File: src/rtl/pll_sup_pkg.sv
// ============================================================================
// pll_sup_pkg
// Shared types and helpers for the PLL lock supervisor.
//   ch_state_e : per-channel sequencing state
//   cnt_w()    : counter width needed to hold values 0..max
//   LOSS_CNT_W : width of each channel's lock-loss counter
// ============================================================================
package pll_sup_pkg;

    typedef enum logic [2:0] {
        ST_RESET  = 3'd0,
        ST_WAIT   = 3'd1,
        ST_STABLE = 3'd2,
        ST_LOCKED = 3'd3,
        ST_FAIL   = 3'd4
    } ch_state_e;

    localparam int LOSS_CNT_W = 8;

    // Width of a counter that must reach 'max' inclusive.
    function automatic int cnt_w(input int max);
        return $clog2(max + 1);
    endfunction

endpackage : pll_sup_pkg

File: src/rtl/pll_lock_ch.sv
// ============================================================================
// pll_lock_ch
// One supervised rPLL channel: lock synchroniser, sequencing FSM, shared
// hold/timeout/stable counter, retry counter and optional lock-loss counter.
//
// Optional feature macro: PLL_LOSS_COUNT_EN (builds the saturating loss
// counter; otherwise loss_cnt_o is tied to zero).
//
// Ports
//   clk          in   reference clock
//   resetn       in   synchronous active-low reset
//   lock_i       in   raw rPLL LOCK, asynchronous to clk
//   retry_i      in   one-cycle pulse, restarts the channel when in FAIL
//   pll_reset_o  out  rPLL RESET drive, active-high
//   ch_locked_o  out  channel has a debounced lock
//   fail_o       out  retries exhausted
//   loss_cnt_o   out  number of lock-loss events, saturating
// ============================================================================
module pll_lock_ch
    import pll_sup_pkg::*;
#(
    parameter int RESET_HOLD_CYCLES   = 16,
    parameter int LOCK_STABLE_CYCLES  = 1024,
    parameter int LOCK_TIMEOUT_CYCLES = 270000,
    parameter int MAX_RETRIES         = 3
) (
    input  logic                  clk,
    input  logic                  resetn,
    input  logic                  lock_i,
    input  logic                  retry_i,
    output logic                  pll_reset_o,
    output logic                  ch_locked_o,
    output logic                  fail_o,
    output logic [LOSS_CNT_W-1:0] loss_cnt_o
);

    // One counter serves all timed states, so it is sized for the largest
    // terminal value among them.
    localparam int HOLD_MAX  = RESET_HOLD_CYCLES - 1;
    localparam int STAB_MAX  = LOCK_STABLE_CYCLES - 1;
    localparam int TMO_MAX   = LOCK_TIMEOUT_CYCLES - 1;
    localparam int MAX_AB    = (HOLD_MAX > STAB_MAX) ? HOLD_MAX : STAB_MAX;
    localparam int CNT_MAX   = (MAX_AB > TMO_MAX) ? MAX_AB : TMO_MAX;
    localparam int CNT_W_RAW = cnt_w(CNT_MAX);
    localparam int CNT_W     = (CNT_W_RAW < 1) ? 1 : CNT_W_RAW;
    localparam int RTY_W_RAW = cnt_w(MAX_RETRIES);
    localparam int RTY_W     = (RTY_W_RAW < 1) ? 1 : RTY_W_RAW;

    localparam logic [CNT_W-1:0] HOLD_LAST = CNT_W'(HOLD_MAX);
    localparam logic [CNT_W-1:0] STAB_LAST = CNT_W'(STAB_MAX);
    localparam logic [CNT_W-1:0] TMO_LAST  = CNT_W'(TMO_MAX);
    localparam logic [CNT_W-1:0] CNT_ZERO  = {CNT_W{1'b0}};
    localparam logic [CNT_W-1:0] CNT_ONE   = CNT_W'(1'b1);
    localparam logic [RTY_W-1:0] RTY_LAST  = RTY_W'(MAX_RETRIES);
    localparam logic [RTY_W-1:0] RTY_ZERO  = {RTY_W{1'b0}};
    localparam logic [RTY_W-1:0] RTY_ONE   = RTY_W'(1'b1);

    logic [1:0]       sync_q,      sync_d;
    ch_state_e        state_q,     state_d;
    logic [CNT_W-1:0] cnt_q,       cnt_d;
    logic [RTY_W-1:0] retry_q,     retry_d;
    logic             pll_reset_q, pll_reset_d;
    logic             ch_locked_q, ch_locked_d;
    logic             fail_q,      fail_d;
    logic             lock_s;

    // Two-stage synchroniser for the asynchronous LOCK input.
    always_comb begin
        sync_d = {sync_q[0], lock_i};
    end

    assign lock_s = sync_q[1];

    // Next-state, counter and retry logic for the sequencing FSM.
    always_comb begin
        state_d = state_q;
        cnt_d   = cnt_q;
        retry_d = retry_q;
        case (state_q)
            ST_RESET: begin
                if (cnt_q == HOLD_LAST) begin
                    state_d = ST_WAIT;
                    cnt_d   = CNT_ZERO;
                end else begin
                    cnt_d = cnt_q + CNT_ONE;
                end
            end
            ST_WAIT: begin
                // A lock seen in the timeout cycle still wins.
                if (lock_s) begin
                    state_d = ST_STABLE;
                    cnt_d   = CNT_ZERO;
                end else if (cnt_q == TMO_LAST) begin
                    cnt_d = CNT_ZERO;
                    if (retry_q == RTY_LAST) begin
                        state_d = ST_FAIL;
                    end else begin
                        state_d = ST_RESET;
                        retry_d = retry_q + RTY_ONE;
                    end
                end else begin
                    cnt_d = cnt_q + CNT_ONE;
                end
            end
            ST_STABLE: begin
                // A dropout restarts the timeout but keeps the retry budget.
                if (!lock_s) begin
                    state_d = ST_WAIT;
                    cnt_d   = CNT_ZERO;
                end else if (cnt_q == STAB_LAST) begin
                    state_d = ST_LOCKED;
                    cnt_d   = CNT_ZERO;
                    retry_d = RTY_ZERO;
                end else begin
                    cnt_d = cnt_q + CNT_ONE;
                end
            end
            ST_LOCKED: begin
                if (!lock_s) begin
                    state_d = ST_RESET;
                    cnt_d   = CNT_ZERO;
                end else begin
                    cnt_d = CNT_ZERO;
                end
            end
            ST_FAIL: begin
                if (retry_i) begin
                    state_d = ST_RESET;
                    cnt_d   = CNT_ZERO;
                    retry_d = RTY_ZERO;
                end else begin
                    cnt_d = CNT_ZERO;
                end
            end
            default: begin
                state_d = ST_RESET;
                cnt_d   = CNT_ZERO;
                retry_d = RTY_ZERO;
            end
        endcase
    end

    // Outputs are decoded from the next state so they change on the same
    // edge as the state register and come straight from flops.
    always_comb begin
        pll_reset_d = (state_d == ST_RESET) || (state_d == ST_FAIL);
        ch_locked_d = (state_d == ST_LOCKED);
        fail_d      = (state_d == ST_FAIL);
    end

    // State, counter, synchroniser and output registers.
    always_ff @(posedge clk) begin
        if (!resetn) begin
            sync_q      <= 2'b00;
            state_q     <= ST_RESET;
            cnt_q       <= CNT_ZERO;
            retry_q     <= RTY_ZERO;
            pll_reset_q <= 1'b1;
            ch_locked_q <= 1'b0;
            fail_q      <= 1'b0;
        end else begin
            sync_q      <= sync_d;
            state_q     <= state_d;
            cnt_q       <= cnt_d;
            retry_q     <= retry_d;
            pll_reset_q <= pll_reset_d;
            ch_locked_q <= ch_locked_d;
            fail_q      <= fail_d;
        end
    end

    assign pll_reset_o = pll_reset_q;
    assign ch_locked_o = ch_locked_q;
    assign fail_o      = fail_q;

`ifdef PLL_LOSS_COUNT_EN
    logic                  loss_evt_s;
    logic [LOSS_CNT_W-1:0] loss_cnt_q, loss_cnt_d;

    // A loss event is exactly the LOCKED -> RESET transition.
    assign loss_evt_s = (state_q == ST_LOCKED) && !lock_s;

    // Saturating increment of the loss count.
    always_comb begin
        if (loss_evt_s && (loss_cnt_q != {LOSS_CNT_W{1'b1}})) begin
            loss_cnt_d = loss_cnt_q + LOSS_CNT_W'(1'b1);
        end else begin
            loss_cnt_d = loss_cnt_q;
        end
    end

    // Loss counter register, cleared only by resetn.
    always_ff @(posedge clk) begin
        if (!resetn) begin
            loss_cnt_q <= {LOSS_CNT_W{1'b0}};
        end else begin
            loss_cnt_q <= loss_cnt_d;
        end
    end

    assign loss_cnt_o = loss_cnt_q;
`else
    assign loss_cnt_o = {LOSS_CNT_W{1'b0}};
`endif

endmodule : pll_lock_ch

File: src/rtl/pll_lock_supervisor.sv
// ============================================================================
// pll_lock_supervisor
// Sequences and supervises NUM_PLL rPLL instances from the reference clock
// domain and releases the downstream system reset once all are stable.
//
// Optional feature macro: PLL_LOSS_COUNT_EN (per-channel saturating
// lock-loss counters on loss_cnt_o; zero when undefined).
//
// Ports
//   clk           in   reference clock
//   resetn        in   synchronous active-low reset
//   pll_lock_i    in   [NUM_PLL]    raw rPLL LOCK outputs (asynchronous)
//   retry_i       in   pulse, restarts every channel in FAIL
//   pll_reset_o   out  [NUM_PLL]    rPLL RESET drive, active-high
//   ch_locked_o   out  [NUM_PLL]    per-channel stable lock
//   fail_o        out  [NUM_PLL]    per-channel retries exhausted
//   all_locked_o  out  registered AND of ch_locked_o
//   sys_resetn_o  out  downstream active-low reset (all_locked_o delayed)
//   loss_cnt_o    out  [8*NUM_PLL]  lock-loss counts, channel i at [8i+7:8i]
// ============================================================================
module pll_lock_supervisor
    import pll_sup_pkg::*;
#(
    parameter int NUM_PLL             = 2,
    parameter int RESET_HOLD_CYCLES   = 16,
    parameter int LOCK_STABLE_CYCLES  = 1024,
    parameter int LOCK_TIMEOUT_CYCLES = 270000,
    parameter int MAX_RETRIES         = 3
) (
    input  logic                             clk,
    input  logic                             resetn,
    input  logic [NUM_PLL-1:0]               pll_lock_i,
    input  logic                             retry_i,
    output logic [NUM_PLL-1:0]               pll_reset_o,
    output logic [NUM_PLL-1:0]               ch_locked_o,
    output logic [NUM_PLL-1:0]               fail_o,
    output logic                             all_locked_o,
    output logic                             sys_resetn_o,
    output logic [LOSS_CNT_W*NUM_PLL-1:0]    loss_cnt_o
);

    logic all_locked_q, all_locked_d;
    logic sys_resetn_q, sys_resetn_d;

    for (genvar g = 0; g < NUM_PLL; g++) begin : g_ch
        pll_lock_ch #(
            .RESET_HOLD_CYCLES  (RESET_HOLD_CYCLES),
            .LOCK_STABLE_CYCLES (LOCK_STABLE_CYCLES),
            .LOCK_TIMEOUT_CYCLES(LOCK_TIMEOUT_CYCLES),
            .MAX_RETRIES        (MAX_RETRIES)
        ) u_ch (
            .clk        (clk),
            .resetn     (resetn),
            .lock_i     (pll_lock_i[g]),
            .retry_i    (retry_i),
            .pll_reset_o(pll_reset_o[g]),
            .ch_locked_o(ch_locked_o[g]),
            .fail_o     (fail_o[g]),
            .loss_cnt_o (loss_cnt_o[LOSS_CNT_W*g +: LOSS_CNT_W])
        );
    end

    // The system reset only follows the all-locked flag, one cycle later,
    // so it can never release ahead of every channel being locked.
    always_comb begin
        all_locked_d = &ch_locked_o;
        sys_resetn_d = all_locked_q;
    end

    // Aggregate status registers.
    always_ff @(posedge clk) begin
        if (!resetn) begin
            all_locked_q <= 1'b0;
            sys_resetn_q <= 1'b0;
        end else begin
            all_locked_q <= all_locked_d;
            sys_resetn_q <= sys_resetn_d;
        end
    end

    assign all_locked_o = all_locked_q;
    assign sys_resetn_o = sys_resetn_q;

endmodule : pll_lock_supervisor
File: config.mk
export PLATFORM = asap7
export DESIGN_NAME = pll_lock_supervisor
export DESIGN_NICKNAME = d
export VERILOG_FILES = /design/src/rtl/pll_sup_pkg.sv /design/src/rtl/pll_lock_ch.sv /design/src/rtl/pll_lock_supervisor.sv
export SDC_FILE = /design/constraint.sdc
export NUM_CORES = 1
export LEC_CHECK = 0
export BUFFER_PORTS_ARGS = -buffer_cell BUFx2_ASAP7_75t_R
export CELL_PAD_IN_SITES_DETAIL_PLACEMENT = 0
export CELL_PAD_IN_SITES_GLOBAL_PLACEMENT = 2
export CORE_MARGIN = 1
export CORE_UTILIZATION = 33
export CORNER = TC
export DETAILED_ROUTE_END_ITERATION = 6
export PLACE_DENSITY = 0.77
export SETUP_SLACK_MARGIN = 5.0
export SYNTH_ARGS = -nofsm -noshare
export SYNTH_HDL_FRONTEND = slang
export SYNTH_SLANG_ARGS = --single-unit
File: constraint.sdc
# times in ps, capacitances in fF
create_clock -name clk -period 483 [get_ports clk]
set_input_delay 72.45 -clock clk [delete_from_list [all_inputs] [get_ports clk]]
set_output_delay 72.45 -clock clk [all_outputs]
set_load 5 [all_outputs]
-- Yosys cells after proc, flatten, opt, wreduce, memory -nomap -nowiden
Cells that the tools add are included.
- bits in registers: 60
- input bits: 5
- output and inout bits: 24
- logic and storage cells: 108
- add/subtract/negate cells: 4
- eq/ne operators: 32
- mux-type cells: 43
- bitwise operators: 2
- reductions and logical operators: 11
- operator list (operator ; number):
    $mux W19 ; 10
    $pmux W19 S3 ; 2
    $mux W3 ; 16
    $add A19 B1 Y19 const B ; 2
    $eq A19 B10 Y1 const B ; 2
    $eq A19 B19 Y1 const B ; 2
    $eq A19 B4 Y1 const B ; 2
    $pmux W3 S5 ; 2
    $mux W2 ; 11
    $eq A3 B2 Y1 const B ; 6
    $pmux W2 S4 ; 2
    $reduce_and A7 Y1 ; 2
    $eq A3 B3 Y1 const B ; 4
    $logic_not A3 Y1 ; 4
    $ne A2 B1 Y1 const B ; 6
    $ne A2 B2 Y1 const B ; 6
    $eq A3 B1 Y1 const B ; 2
    $add A2 B1 Y2 const B ; 2
    $eq A2 B2 Y1 const B ; 2
    $reduce_or A2 Y1 ; 2
    $logic_or A1 B1 Y1 ; 2
    $not A1 Y1 ; 2
    $reduce_and A2 Y1 ; 1

-- Logic depth before layout (Yosys ltp)
Gate-level depths: netlist of the first run.
- depth in word-level cells: 7
- depth in mapped cells: 9

-- Hierarchy
A second synthesis of the first run with hierarchy kept.
- cell total of the unflattened synthesis: 332
- area, all modules: 43.230 um2
- modules (own cells, without submodules) (module ; times used ; cells each ; area an instance (um2)):
    pll_lock_ch at g_ch[1].u_ch ; 1 ; 168 ; 22.074
    pll_lock_ch at g_ch[0].u_ch ; 1 ; 158 ; 20.208
    pll_lock_supervisor ; 1 ; 6 ; 0.948

-- Worst setup path after synthesis of the first run
OpenSTA, ideal clock, no wires.
- kind: register to register
- from: reg g_ch[0].u_ch.cnt_q[1]
- to: reg g_ch[0].u_ch.cnt_q[18]
- library setup time: 16.7 ps
- arrival time: 306.1 ps
- data required time: 466.3 ps
- setup slack: 160.1 ps
- cell stages (with the launch flop): 6
- buffers on the path: 0
- cells stage by stage: DFFHQNx1 OR5x1 OR5x1 OR5x1 XOR2x2 AND2x2
- cells in the longest elaborated chain, start to end: 4
- elaborated cells on any way between the ends: 10
- ends and longest elaborated chain (what ; line ; source):
    start: declaration ; pll_lock_ch.sv:60 ; logic [CNT_W-1:0] cnt_q, cnt_d;
    start signal: assignment ; pll_lock_ch.sv:164 ; cnt_q <= cnt_d;
    $add A19 B1 Y19 (tied with other cells) ; pll_lock_ch.sv:85, pll_lock_ch.sv:102, pll_lock_ch.sv:115 ;
    $mux W19, on equally long branches ; pll_lock_ch.sv:93, pll_lock_ch.sv:110 ;
    $mux W19, on equally long branches ; pll_lock_ch.sv:90, pll_lock_ch.sv:107 ;
    $pmux W19 S3 (*) ; pll_lock_ch.sv:79 ; case (state_q)
Every way passes the cells marked *; elsewhere a longest branch is shown, timed or not.
A chain may end at the register's enable or synchronous reset.

-- Worst setup path after layout of the first run
- from: reg g_ch[1].u_ch.cnt_q[0]
- to: reg g_ch[1].u_ch.cnt_q[17]
- cells in the longest elaborated chain, start to end: 4
- elaborated cells on any way between the ends: 10
- ends and longest elaborated chain (what ; line):
    start: declaration ; pll_lock_ch.sv:60
    start signal: assignment ; pll_lock_ch.sv:164
    $add A19 B1 Y19 (tied with other cells) ; pll_lock_ch.sv:85, pll_lock_ch.sv:102, pll_lock_ch.sv:115
    $mux W19, on equally long branches ; pll_lock_ch.sv:93, pll_lock_ch.sv:110
    $mux W19, on equally long branches ; pll_lock_ch.sv:90, pll_lock_ch.sv:107
    $pmux W19 S3 (*) ; pll_lock_ch.sv:79
Marks and branches as above.

==> impl_metrics.env, run 1 <==
export IMPL_die_h_microns=13.60
export IMPL_synth_compound_area_share_pct=16.17
export IMPL_ys_seq_elements=58
export IMPL_grt_max_degree=20
export IMPL_multiInputGateArea_sq_um=23.43
export IMPL_totalWireLength_microns=688
export IMPL_cts_setup_buffers=0
export IMPL_die_w_microns=13.60
export IMPL_vias_per_cell=6.488
export IMPL_drt_iter0_drc=69
export IMPL_fmax_mhz=2709
export IMPL_netlist_instances=338
export IMPL_clk_latency_ps=62
export IMPL_ir_worst_vdd_v=0.002479
export IMPL_clock_sinks=58
export IMPL_place_area_sq_um=45.42
export IMPL_ios=29
export IMPL_power_leakage_nw=44.08
export IMPL_ys_types=35
export IMPL_num_rows=42
export IMPL_design_area_sq_um=47.87
export IMPL_critPathLaunchType="flop"
export IMPL_vias=2777
export IMPL_skew_ps=4.005
export IMPL_drv_cap=0
export IMPL_coreArea_sq_um=131.0
export IMPL_post_route_period_util_pct=76.43
export IMPL_synth_xor_area_share_pct=3.609
export IMPL_reg2reg_to="g_ch[1].u_ch.cnt_q[17]$_SDFF_PN0_"
export IMPL_area_growth_pct=7.709
export IMPL_register_area_sq_um=16.91
export IMPL_p_per_area_nw_per_um2=6497
export IMPL_synthTopCellsByArea="DFFHQNx1 38%, AND3x1 6.5%, NAND2x1 5.7%"
export IMPL_cp_end_kind="flop"
export IMPL_path_max_fanout=19
export IMPL_slew_violations=0
export IMPL_min_path_type="input port to flop"
export IMPL_hold_end="g_ch[1].u_ch.sync_q[0]$_SDFF_PN0_"
export IMPL_wl_per_cell_microns=1.607
export IMPL_clk_pin_slew_worst_paths_ps=22
export IMPL_grt_overflow=0
export IMPL_fillers=618
export IMPL_die_area_sq_um=185.1
export IMPL_synth_most_common_cell="DFFHQNx1"
export IMPL_start_util_pct=33.91
export IMPL_avgSynthCellArea_sq_um=0.1315
export IMPL_finalSetupViolCount=0
export IMPL_status="completed"
export IMPL_mappedNetlistArea_sq_um=44.44
export IMPL_gp_congestion=0.4977
export IMPL_cts_htree_levels=3
export IMPL_clock_path_buffers=2
export IMPL_yosysTopAreaCellShare_pct=38.06
export IMPL_antenna_cells=0
export IMPL_drive_gt1_share_pct=26.74
export IMPL_grt_total_usage_pct=4.842
export IMPL_critPathRequiredTime_ps=540
export IMPL_worst_slew_pin_slew_ps=107.6
export IMPL_worstPathArrival_ps=426
export IMPL_reg2reg_slack_ps=114
export IMPL_drc=0
export IMPL_rsz0062_at_grt="false"
export IMPL_cts_resized_gates=0
export IMPL_criticalPathCategory="flop to flop"
export IMPL_synthSimpleGateAreaFrac_pct=32.94
export IMPL_synth_fa_ha_area_share_pct=0
export IMPL_first_pass_iters=3
export IMPL_synth_common_cells="58 x DFFHQNx1, 33 x AND3x1, 30 x BUFx2"
export IMPL_yosysTopAreaCell="DFFHQNx1"
export IMPL_final_nets=344
export IMPL_cts_tree="built"
export IMPL_finalHoldViolCount=0
export IMPL_reg2reg_depth=5
export IMPL_finalSetupTns_ps=0
export IMPL_period_minus_slack_ps=369.1
export IMPL_grt_pass1_vias=2667
export IMPL_port_buffers=12
export IMPL_dp_hpwl_microns=484.6
export IMPL_cts_root_buffer="BUFx4"
export IMPL_hold_start="pll_lock_i[1]"
export IMPL_ant_nets=0
export IMPL_worstReg2RegStart="g_ch[1].u_ch.cnt_q[0]$_SDFF_PN0_"
export IMPL_yosysWarnings=1
export IMPL_synth_comb_area_leader="simple AND/OR/NAND/NOR gates"
export IMPL_cts_buffers=9
export IMPL_synth_seq_area_share_pct=38.06
export IMPL_grt_pass1_wl_mm=1.150
export IMPL_synthArstFlopShare_pct=0
export IMPL_hold_depth=2
export IMPL_synthFlopType="DFFHQNx1"
export IMPL_relSlewSlack_pct=66.38
export IMPL_ctsHoldBuffers=0
-- power breakdown --
part           total [mW]  internal, mW  switching (mW)  leakage, nW
combinational      0.0127       0.00429         0.00835         27.9
sequential          0.146         0.143         0.00286         12.7
clock               0.152        0.0946          0.0576         3.40
-- metal layers --
layer  routed length [microns]  vias up  global-route usage, %  share of wire (%)
M1                           -     1154                      -                  -
M2                         305     1493                  11.06                 44
M3                         311      104                  8.622                 45
M4                          47       26                  2.022                6.8
M5                          23        0                  2.182                3.3
M6                           0        0                      0                  0
M7                           0        -                      0                  0
-- critical path, stage by stage (launching register included) --
cell and delay [ps]:
DFFHQNx1 77, OR5x1 69, OR3x1 60, OA211x2 43
OA31x2 50, OA211x2 58
-- registers in the layout, summed over array words and instances, names as in the netlist --
register               flops
g_ch.u_ch.ch_locked_o      2
g_ch.u_ch.pll_reset_o      2
sys_resetn_o               1
g_ch.u_ch.sync_q           4
g_ch.u_ch.cnt_q           38
all_locked_o               1
g_ch.u_ch.fail_o           1
g_ch.u_ch.retry_q          4
g_ch.u_ch.state_q          5
-- cell usage in the layout (no fill, tap or decap), types with 2 or more instances in the layout --
master	instances
DFFHQNx1	58
AND3x1	33
NAND2x1	29
INVx1	24
OR3x1	20
TIELOx1	16
OR4x1	14
OAI21x1	13
AND2x2	13
BUFx2	12
OA211x2	10
BUFx4	9
AND4x1	8
XOR2x2	8
OR2x2	7
NOR2x1	7
AOI21x1	7
AND2x4	6
AO21x1	6
OR5x1	5
OA21x2	5
AND3x2	4
AND5x1	3
NOR3x1	3
OA31x2	3
AOI211x1	3
AO31x2	3
XNOR2x2	2
OA33x2	2
BUFx10	2
INVx3	2
BUFx24	2
-- logic make-up (layout without fill, tap and decap cells) --
group	count (synthesis)	in the layout
AOI/OAI and AO/OA	55	55
xor gates and xnor gates	10	10
buffers and inverters	61	52
DFF	58	58
other	1	16
and+or+nand+nor	153	153
-- area by class of cell --
class / instances / share of cell area, %
Tap cell: 84 / 5.117
Clock buffer: 13 / 4.599
Sequential cell: 58 / 35.33
Multi-Input combinational cell: 218 / 48.95
Inverter: 24 / 2.193
Clock inverter: 3 / 0.5178
Timing Repair Buffer: 12 / 1.828
Tie cell: 16 / 1.462
-- stage by stage --
| step | utilization, % | total power, mW | worst slack (ps) | hold slack, ps | instances |
|---|---|---|---|---|---|
| 6_report | 36.53 | 0.3110 | 113.9 | 27.36 | 428 |
| 5_1_grt | 36.53 | 0.3197 | 102.8 | 22.99 | 428 |
| 4_1_cts | 36.53 | 0.3139 | 113.9 | 25.28 | 428 |
| 3_5_place_dp | 34.66 | 0.1647 | 118.6 | 49.12 | 412 |
| 3_3_place_gp | 34.66 | 0.1647 | 124.6 | 49.81 | 412 |
| 2_1_floorplan | - | 0.1668 | 160.1 | 48.86 | 353 |
-- worst max path at each step --
stage | end | start | cells past startpoint | slack, ps
2_1_floorplan | g_ch[0].u_ch.cnt_q[18]$_SDFF_PN0_ | g_ch[0].u_ch.cnt_q[1]$_SDFF_PN0_ | 5 | 160
3_3_place_gp | g_ch[1].u_ch.cnt_q[17]$_SDFF_PN0_ | g_ch[1].u_ch.cnt_q[0]$_SDFF_PN0_ | 5 | 125
3_5_place_dp | g_ch[1].u_ch.cnt_q[17]$_SDFF_PN0_ | g_ch[1].u_ch.cnt_q[0]$_SDFF_PN0_ | 5 | 119
4_1_cts | g_ch[1].u_ch.cnt_q[17]$_SDFF_PN0_ | g_ch[1].u_ch.cnt_q[0]$_SDFF_PN0_ | 5 | 114
5_1_grt | g_ch[1].u_ch.cnt_q[17]$_SDFF_PN0_ | g_ch[1].u_ch.cnt_q[0]$_SDFF_PN0_ | 5 | 103
6_report | g_ch[1].u_ch.cnt_q[17]$_SDFF_PN0_ | g_ch[1].u_ch.cnt_q[0]$_SDFF_PN0_ | 5 | 114
Power figures use the tool's default switching activity.
==> run 2: changes to the inputs <==
==> constraint.sdc (replaced) <==
# times in ps, capacitances in fF
create_clock -name clk -period 375 [get_ports clk]
set_input_delay 56.25 -clock clk [delete_from_list [all_inputs] [get_ports clk]]
set_output_delay 56.25 -clock clk [all_outputs]
set_load 5 [all_outputs]
==> impl_metrics.env, run 2 (synthesized netlist as in run 1, its figures left out) <==
export IMPL_seqPwrFrac_pct=50.0
export IMPL_slew_violations=0
export IMPL_pwr_share_clk_pct=44.4
export IMPL_finalHoldViolCount=0
export IMPL_crit_path_top_delay_cell="OR5x1"
export IMPL_power_switching_mw=0.08358
export IMPL_cts_resized_gates=0
export IMPL_drt_m2_wl_microns=310
export IMPL_path_max_fanout=19
export IMPL_status="completed"
export IMPL_period_minus_slack_ps=333.0
export IMPL_register_area_sq_um=16.91
export IMPL_critPathMaxStageDelay_ps=69
export IMPL_vias_per_cell=6.440
export IMPL_ir_worst_vdd_v=0.002188
export IMPL_totalWireLength_microns=702
export IMPL_reg_top3="g_ch.u_ch.cnt_q: 38 flops, g_ch.u_ch.state_q: 5 flops"
export IMPL_wl_per_cell_microns=1.610
export IMPL_cts_htree_levels=3
export IMPL_final_cell_mix="58 x DFFHQNx1, 33 x AND3x1, 29 x NAND2x1"
export IMPL_final_cells=436
export IMPL_fillers=634
export IMPL_drive_gt1_share_pct=28.41
export IMPL_cts_buffers=9
export IMPL_wl_m3_microns=316
export IMPL_critPathRequiredTime_ps=432
export IMPL_worstPathArrival_ps=390
export IMPL_clock_sinks=58
export IMPL_largest_register_ffs=38
export IMPL_setup_ws_ps=41.96
export IMPL_gp_congestion=0.4986
export IMPL_power_leakage_nw=44.55
export IMPL_die_w_microns=13.60
export IMPL_ctsHoldBuffers=0
export IMPL_fmax_mhz=3003
export IMPL_finalSetupViolCount=0
export IMPL_ant_nets=0
export IMPL_area_growth_pct=8.399
export IMPL_cp_end_kind="flop"
export IMPL_clk_latency_ps=61
export IMPL_grt_total_usage_pct=4.990
export IMPL_route_m4_wl_microns=52
export IMPL_drc=0
export IMPL_grt_pass1_vias=2627
export IMPL_clk_pin_slew_worst_paths_ps=21
export IMPL_die_area_sq_um=185.1
export IMPL_antenna_cells=0
export IMPL_path_cells="OR5x1 > OR3x1 > OA211x2 > OA31x2 > AND2x2"
export IMPL_regMostFlops="g_ch.u_ch.cnt_q"
export IMPL_swShare_pct=22.42
export IMPL_start_util_pct=33.91
export IMPL_grt_pass1_wl_mm=1.153
export IMPL_place_area_sq_um=46.12
export IMPL_critPathLaunchType="flop"
export IMPL_dp_hpwl_microns=513.2
export IMPL_drt_iter0_drc=44
export IMPL_worst_slew_pin_slew_ps=108.7
export IMPL_coreArea_sq_um=131.0
export IMPL_finalSetupTns_ps=0
export IMPL_cts_root_buffer="BUFx4"
export IMPL_internal_power_mw=0.2892
export IMPL_comb_power_share_pct=5.6
export IMPL_grt_overflow=0
export IMPL_final_nets=352
export IMPL_vias=2808
export IMPL_cts_setup_buffers=0
export IMPL_first_pass_iters=4
export IMPL_drv_cap=0
export IMPL_cts_tree="built"
export IMPL_final_common_cell="DFFHQNx1"
export IMPL_multiInputGateArea_sq_um=23.43
export IMPL_clock_path_buffers=2
export IMPL_p_total_mw=0.3729
export IMPL_rsz0062_at_grt="false"
export IMPL_ios=29
export IMPL_dp_cells=420
export IMPL_dp_slack_ps=44.06
export IMPL_p_per_area_nw_per_um2=7740
export IMPL_die_h_microns=13.60
export IMPL_skew_ps=3.942
export IMPL_criticalPathCategory="flop to flop"
export IMPL_num_rows=42
export IMPL_post_route_period_util_pct=88.81
export IMPL_relSlewSlack_pct=66.04
export IMPL_port_buffers=12
export IMPL_min_path_type="input port to flop"
export IMPL_grt_max_degree=20
export IMPL_design_area_sq_um=48.17
[run 2: cell count changes in the layout (fill, tap and decap cells not counted)]
cell    delta
BUFx3      +8
BUFx10     -1
BUFx24     -1
BUFx4f     +3
INVx5      -1
[run 2: layout make-up]
class	count	area share (%)
timing repair buffer	20	3.269
clock buffer	14	3.965
tap	84	5.085
tie	16	1.453
clock inverter	2	0.3027
sequential	58	35.11
inverter	24	2.179
multi-input combinational	218	48.64
[run 2: metrics by stage]
step           hold WS (ps)  utilization [%]
3_3_place_gp          49.90            35.19
4_1_cts               10.09            36.76
6_report              12.88            36.76
5_1_grt               8.251            36.76
3_5_place_dp          50.13            35.19
2_1_floorplan         48.86                -
[run 2: final timing paths]
check,endpoint,startpoint,cells after the start,slack (ps)
min,g_ch[1].u_ch.sync_q[0]$_SDFF_PN0_,pll_lock_i[1],2,13
max,g_ch[0].u_ch.cnt_q[1]$_SDFF_PN0_,g_ch[0].u_ch.cnt_q[3]$_SDFF_PN0_,5,42
max reg2reg,g_ch[0].u_ch.cnt_q[1]$_SDFF_PN0_,g_ch[0].u_ch.cnt_q[3]$_SDFF_PN0_,5,42
min reg2reg,g_ch[1].u_ch.sync_q[1]$_SDFF_PN0_,g_ch[1].u_ch.sync_q[0]$_SDFF_PN0_,1,50
[run 2: metal layers]
layer,part of all wire (%),GRT usage [%],vias to the layer above
M3,45,8.740,113
M7,0,0,-
M2,44,11.35,1500
M4,7.4,2.241,25
M5,3.3,2.343,0
M6,0,0,0
M1,-,-,1170
[run 2: worst max-delay path, delay by kind of cell (launching register included)]
kind,cells,cell delay (ps)
AOI/OAI and AO/OA,2,92
DFF,1,65
and+or+nand+nor,3,164
[run 2: power groups by stage]
stage	sequential [mW]	combinational [mW]	clock, mW
2_1_floorplan	0.195	0.0201	0
5_1_grt	0.186	0.0218	0.175
3_5_place_dp	0.194	0.0206	0
4_1_cts	0.186	0.0207	0.168
3_3_place_gp	0.194	0.0206	0
6_report	0.186	0.0207	0.166
==> run 3: changes to the inputs <==
==> constraint.sdc (replaced) <==
# times in ps, capacitances in fF
create_clock -name clk -period 320 [get_ports clk]
set_input_delay 48 -clock clk [delete_from_list [all_inputs] [get_ports clk]]
set_output_delay 48 -clock clk [all_outputs]
set_load 5 [all_outputs]
==> impl_metrics.env, run 3 (synthesized netlist as in run 1, its figures left out) <==
export IMPL_status="completed"
export IMPL_final_nets=378
export IMPL_regMostFlops="g_ch.u_ch.cnt_q"
export IMPL_wl_per_cell_microns=1.582
export IMPL_setup_worst_path_end="g_ch[1].u_ch.cnt_q[10]$_SDFF_PN0_"
export IMPL_cts_tree="built"
export IMPL_wl_m3_microns=324
export IMPL_crit_path_top_delay_cell="DFFHQNx1"
export IMPL_fmax_mhz=3331
export IMPL_cts_htree_levels=3
export IMPL_die_h_microns=13.60
export IMPL_min_path_type="input port to flop"
export IMPL_slew_violations=0
export IMPL_criticalPathCategory="flop to flop"
export IMPL_path_delay_family="simple AND/OR/NAND/NOR gates"
export IMPL_finalSetupViolCount=0
export IMPL_swShare_pct=22.48
export IMPL_fillers=639
export IMPL_worstReg2RegStart="g_ch[1].u_ch.cnt_q[3]$_SDFF_PN0_"
export IMPL_comb_power_share_pct=5.9
export IMPL_drt_m2_wl_microns=332
export IMPL_ios=29
export IMPL_crit_start="g_ch[1].u_ch.cnt_q[3]$_SDFF_PN0_"
export IMPL_start_util_pct=33.91
export IMPL_grt_max_degree=20
export IMPL_cts_buffers=9
export IMPL_reg2reg_to="g_ch[1].u_ch.cnt_q[10]$_SDFF_PN0_"
export IMPL_seqPwrFrac_pct=49.0
export IMPL_dp_hpwl_microns=543.4
export IMPL_totalWireLength_microns=731
export IMPL_grt_overflow=0
export IMPL_power_leakage_nw=49.71
export IMPL_relSlewSlack_pct=75.74
export IMPL_p_total_mw=0.4448
export IMPL_skew_ps=4.811
export IMPL_clk_latency_ps=63
export IMPL_rsz0062_at_grt="false"
export IMPL_final_common_cell="DFFHQNx1"
export IMPL_drv_cap=0
export IMPL_worst_slew_pin_slew_ps=77.62
export IMPL_clock_sinks=58
export IMPL_clock_path_buffers=2
export IMPL_clk_pin_slew_worst_paths_ps=22
export IMPL_post_route_period_util_pct=93.81
export IMPL_grt_pass1_vias=2810
export IMPL_cts_resized_gates=0
export IMPL_finalHoldViolCount=0
export IMPL_drc=0
export IMPL_cp_end_kind="flop"
export IMPL_num_rows=42
export IMPL_critical_path_buf_inv_count=1
export IMPL_ant_nets=0
export IMPL_final_cell_mix="58 x DFFHQNx1, 33 x AND3x1, 31 x BUFx3"
export IMPL_path_cells="OR5x1 > OR3x1 > OA211x2 > OA31x2 > BUFx6f > AND2x4"
export IMPL_power_switching_mw=0.09997
export IMPL_internal_power_mw=0.3448
export IMPL_critPathRequiredTime_ps=380
export IMPL_grt_total_usage_pct=5.269
export IMPL_antenna_cells=0
export IMPL_finalSetupTns_ps=0
export IMPL_route_m4_wl_microns=45
export IMPL_ir_worst_vdd_v=0.002691
export IMPL_period_minus_slack_ps=300.2
export IMPL_die_w_microns=13.60
export IMPL_worstPathArrival_ps=360
export IMPL_vias=2947
export IMPL_coreArea_sq_um=131.0
export IMPL_reg_top3="g_ch.u_ch.cnt_q: 38 flops, g_ch.u_ch.state_q: 5 flops"
export IMPL_pwr_share_clk_pct=45.1
export IMPL_port_buffers=12
export IMPL_largest_register_ffs=38
export IMPL_path_max_fanout=11
export IMPL_drive_gt1_share_pct=33.33
export IMPL_die_area_sq_um=185.1
export IMPL_gp_congestion=0.5034
export IMPL_reg2reg_slack_ps=20
export IMPL_cts_root_buffer="BUFx4"
export IMPL_cp_depth=6
export IMPL_drt_iter0_drc=67
export IMPL_grt_pass1_wl_mm=1.235
export IMPL_hold_depth=2
export IMPL_vias_per_cell=6.379
export IMPL_reg2reg_depth=6
export IMPL_area_growth_pct=13.68
export IMPL_p_per_area_nw_per_um2=8804
export IMPL_first_pass_iters=3
export IMPL_critPathMaxStageDelay_ps=61
export IMPL_critPathLaunchType="flop"
==> run 3: cell count changes in the layout (fill, tap and decap cells not counted) <==
cell	previous run	this run
BUFx2	12	15
BUFx3	8	31
BUFx4f	3	1
BUFx6f	0	1
BUFx10	1	2
==> run 3: repair_timing <==
action	4_1_cts	5_1_grt
hold buffers	0	2
endpoints found under the hold margin	0	2
setup buffers	0	0
setup endpoints to repair	0	0
==> run 3: layer usage <==
| metal | global-route usage [%] | share of wire [%] | up-vias |
|---|---|---|---|
| M7 | 0 | 0 | - |
| M6 | 0 | 0 | 0 |
| M5 | 2.480 | 4.0 | 0 |
| M4 | 1.978 | 6.2 | 33 |
| M3 | 9.349 | 44 | 95 |
| M2 | 12.21 | 45 | 1597 |
| M1 | - | - | 1222 |
==> run 3: worst min-delay path by stage <==
stage | from | to
2_1_floorplan | g_ch[0].u_ch.sync_q[0]$_SDFF_PN0_ | g_ch[0].u_ch.sync_q[1]$_SDFF_PN0_
3_3_place_gp | g_ch[1].u_ch.sync_q[0]$_SDFF_PN0_ | g_ch[1].u_ch.sync_q[1]$_SDFF_PN0_
3_5_place_dp | g_ch[1].u_ch.sync_q[0]$_SDFF_PN0_ | g_ch[1].u_ch.sync_q[1]$_SDFF_PN0_
4_1_cts | pll_lock_i[1] | g_ch[1].u_ch.sync_q[0]$_SDFF_PN0_
5_1_grt | resetn | g_ch[1].u_ch.pll_reset_o$_SDFF_PN1_
6_report | resetn | g_ch[1].u_ch.pll_reset_o$_SDFF_PN1_
==> run 3: power groups by stage <==
stage          combinational, mW  clock, mW  sequential (mW)
2_1_floorplan             0.0237          0            0.228
3_3_place_gp              0.0257          0            0.227
3_5_place_dp              0.0259          0            0.227
4_1_cts                   0.0260      0.203            0.218
5_1_grt                   0.0276      0.212            0.218
6_report                  0.0263      0.201            0.218
==> run 3: stage by stage <==
step	hold WS [ps]	std cells	worst slack, ps	cell area, sq um	utilization [%]
6_report	13.23	462	19.81	50.52	38.55
3_5_place_dp	49.23	444	22.68	48.27	36.84
2_1_floorplan	48.86	353	5.303	45.13	-
3_3_place_gp	49.61	444	25.01	48.27	36.84
5_1_grt	12.90	462	8.782	50.52	38.55
4_1_cts	1.175	460	19.27	50.37	38.44
==> run 3: layout make-up <==
| type | instances | area [sq um] | share of cell area (%) |
|---|---|---|---|
| clock inverters | 2 | 0.1458 | 0.2886 |
| repair buffers | 46 | 3.878 | 7.677 |
| well taps | 84 | 2.449 | 4.848 |
| multi-input cells | 218 | 23.43 | 46.38 |
| tie cells | 16 | 0.6998 | 1.385 |
| inverters | 24 | 1.050 | 2.078 |
| flip-flops and latches | 58 | 16.91 | 33.48 |
| clock buffers | 14 | 1.954 | 3.867 |
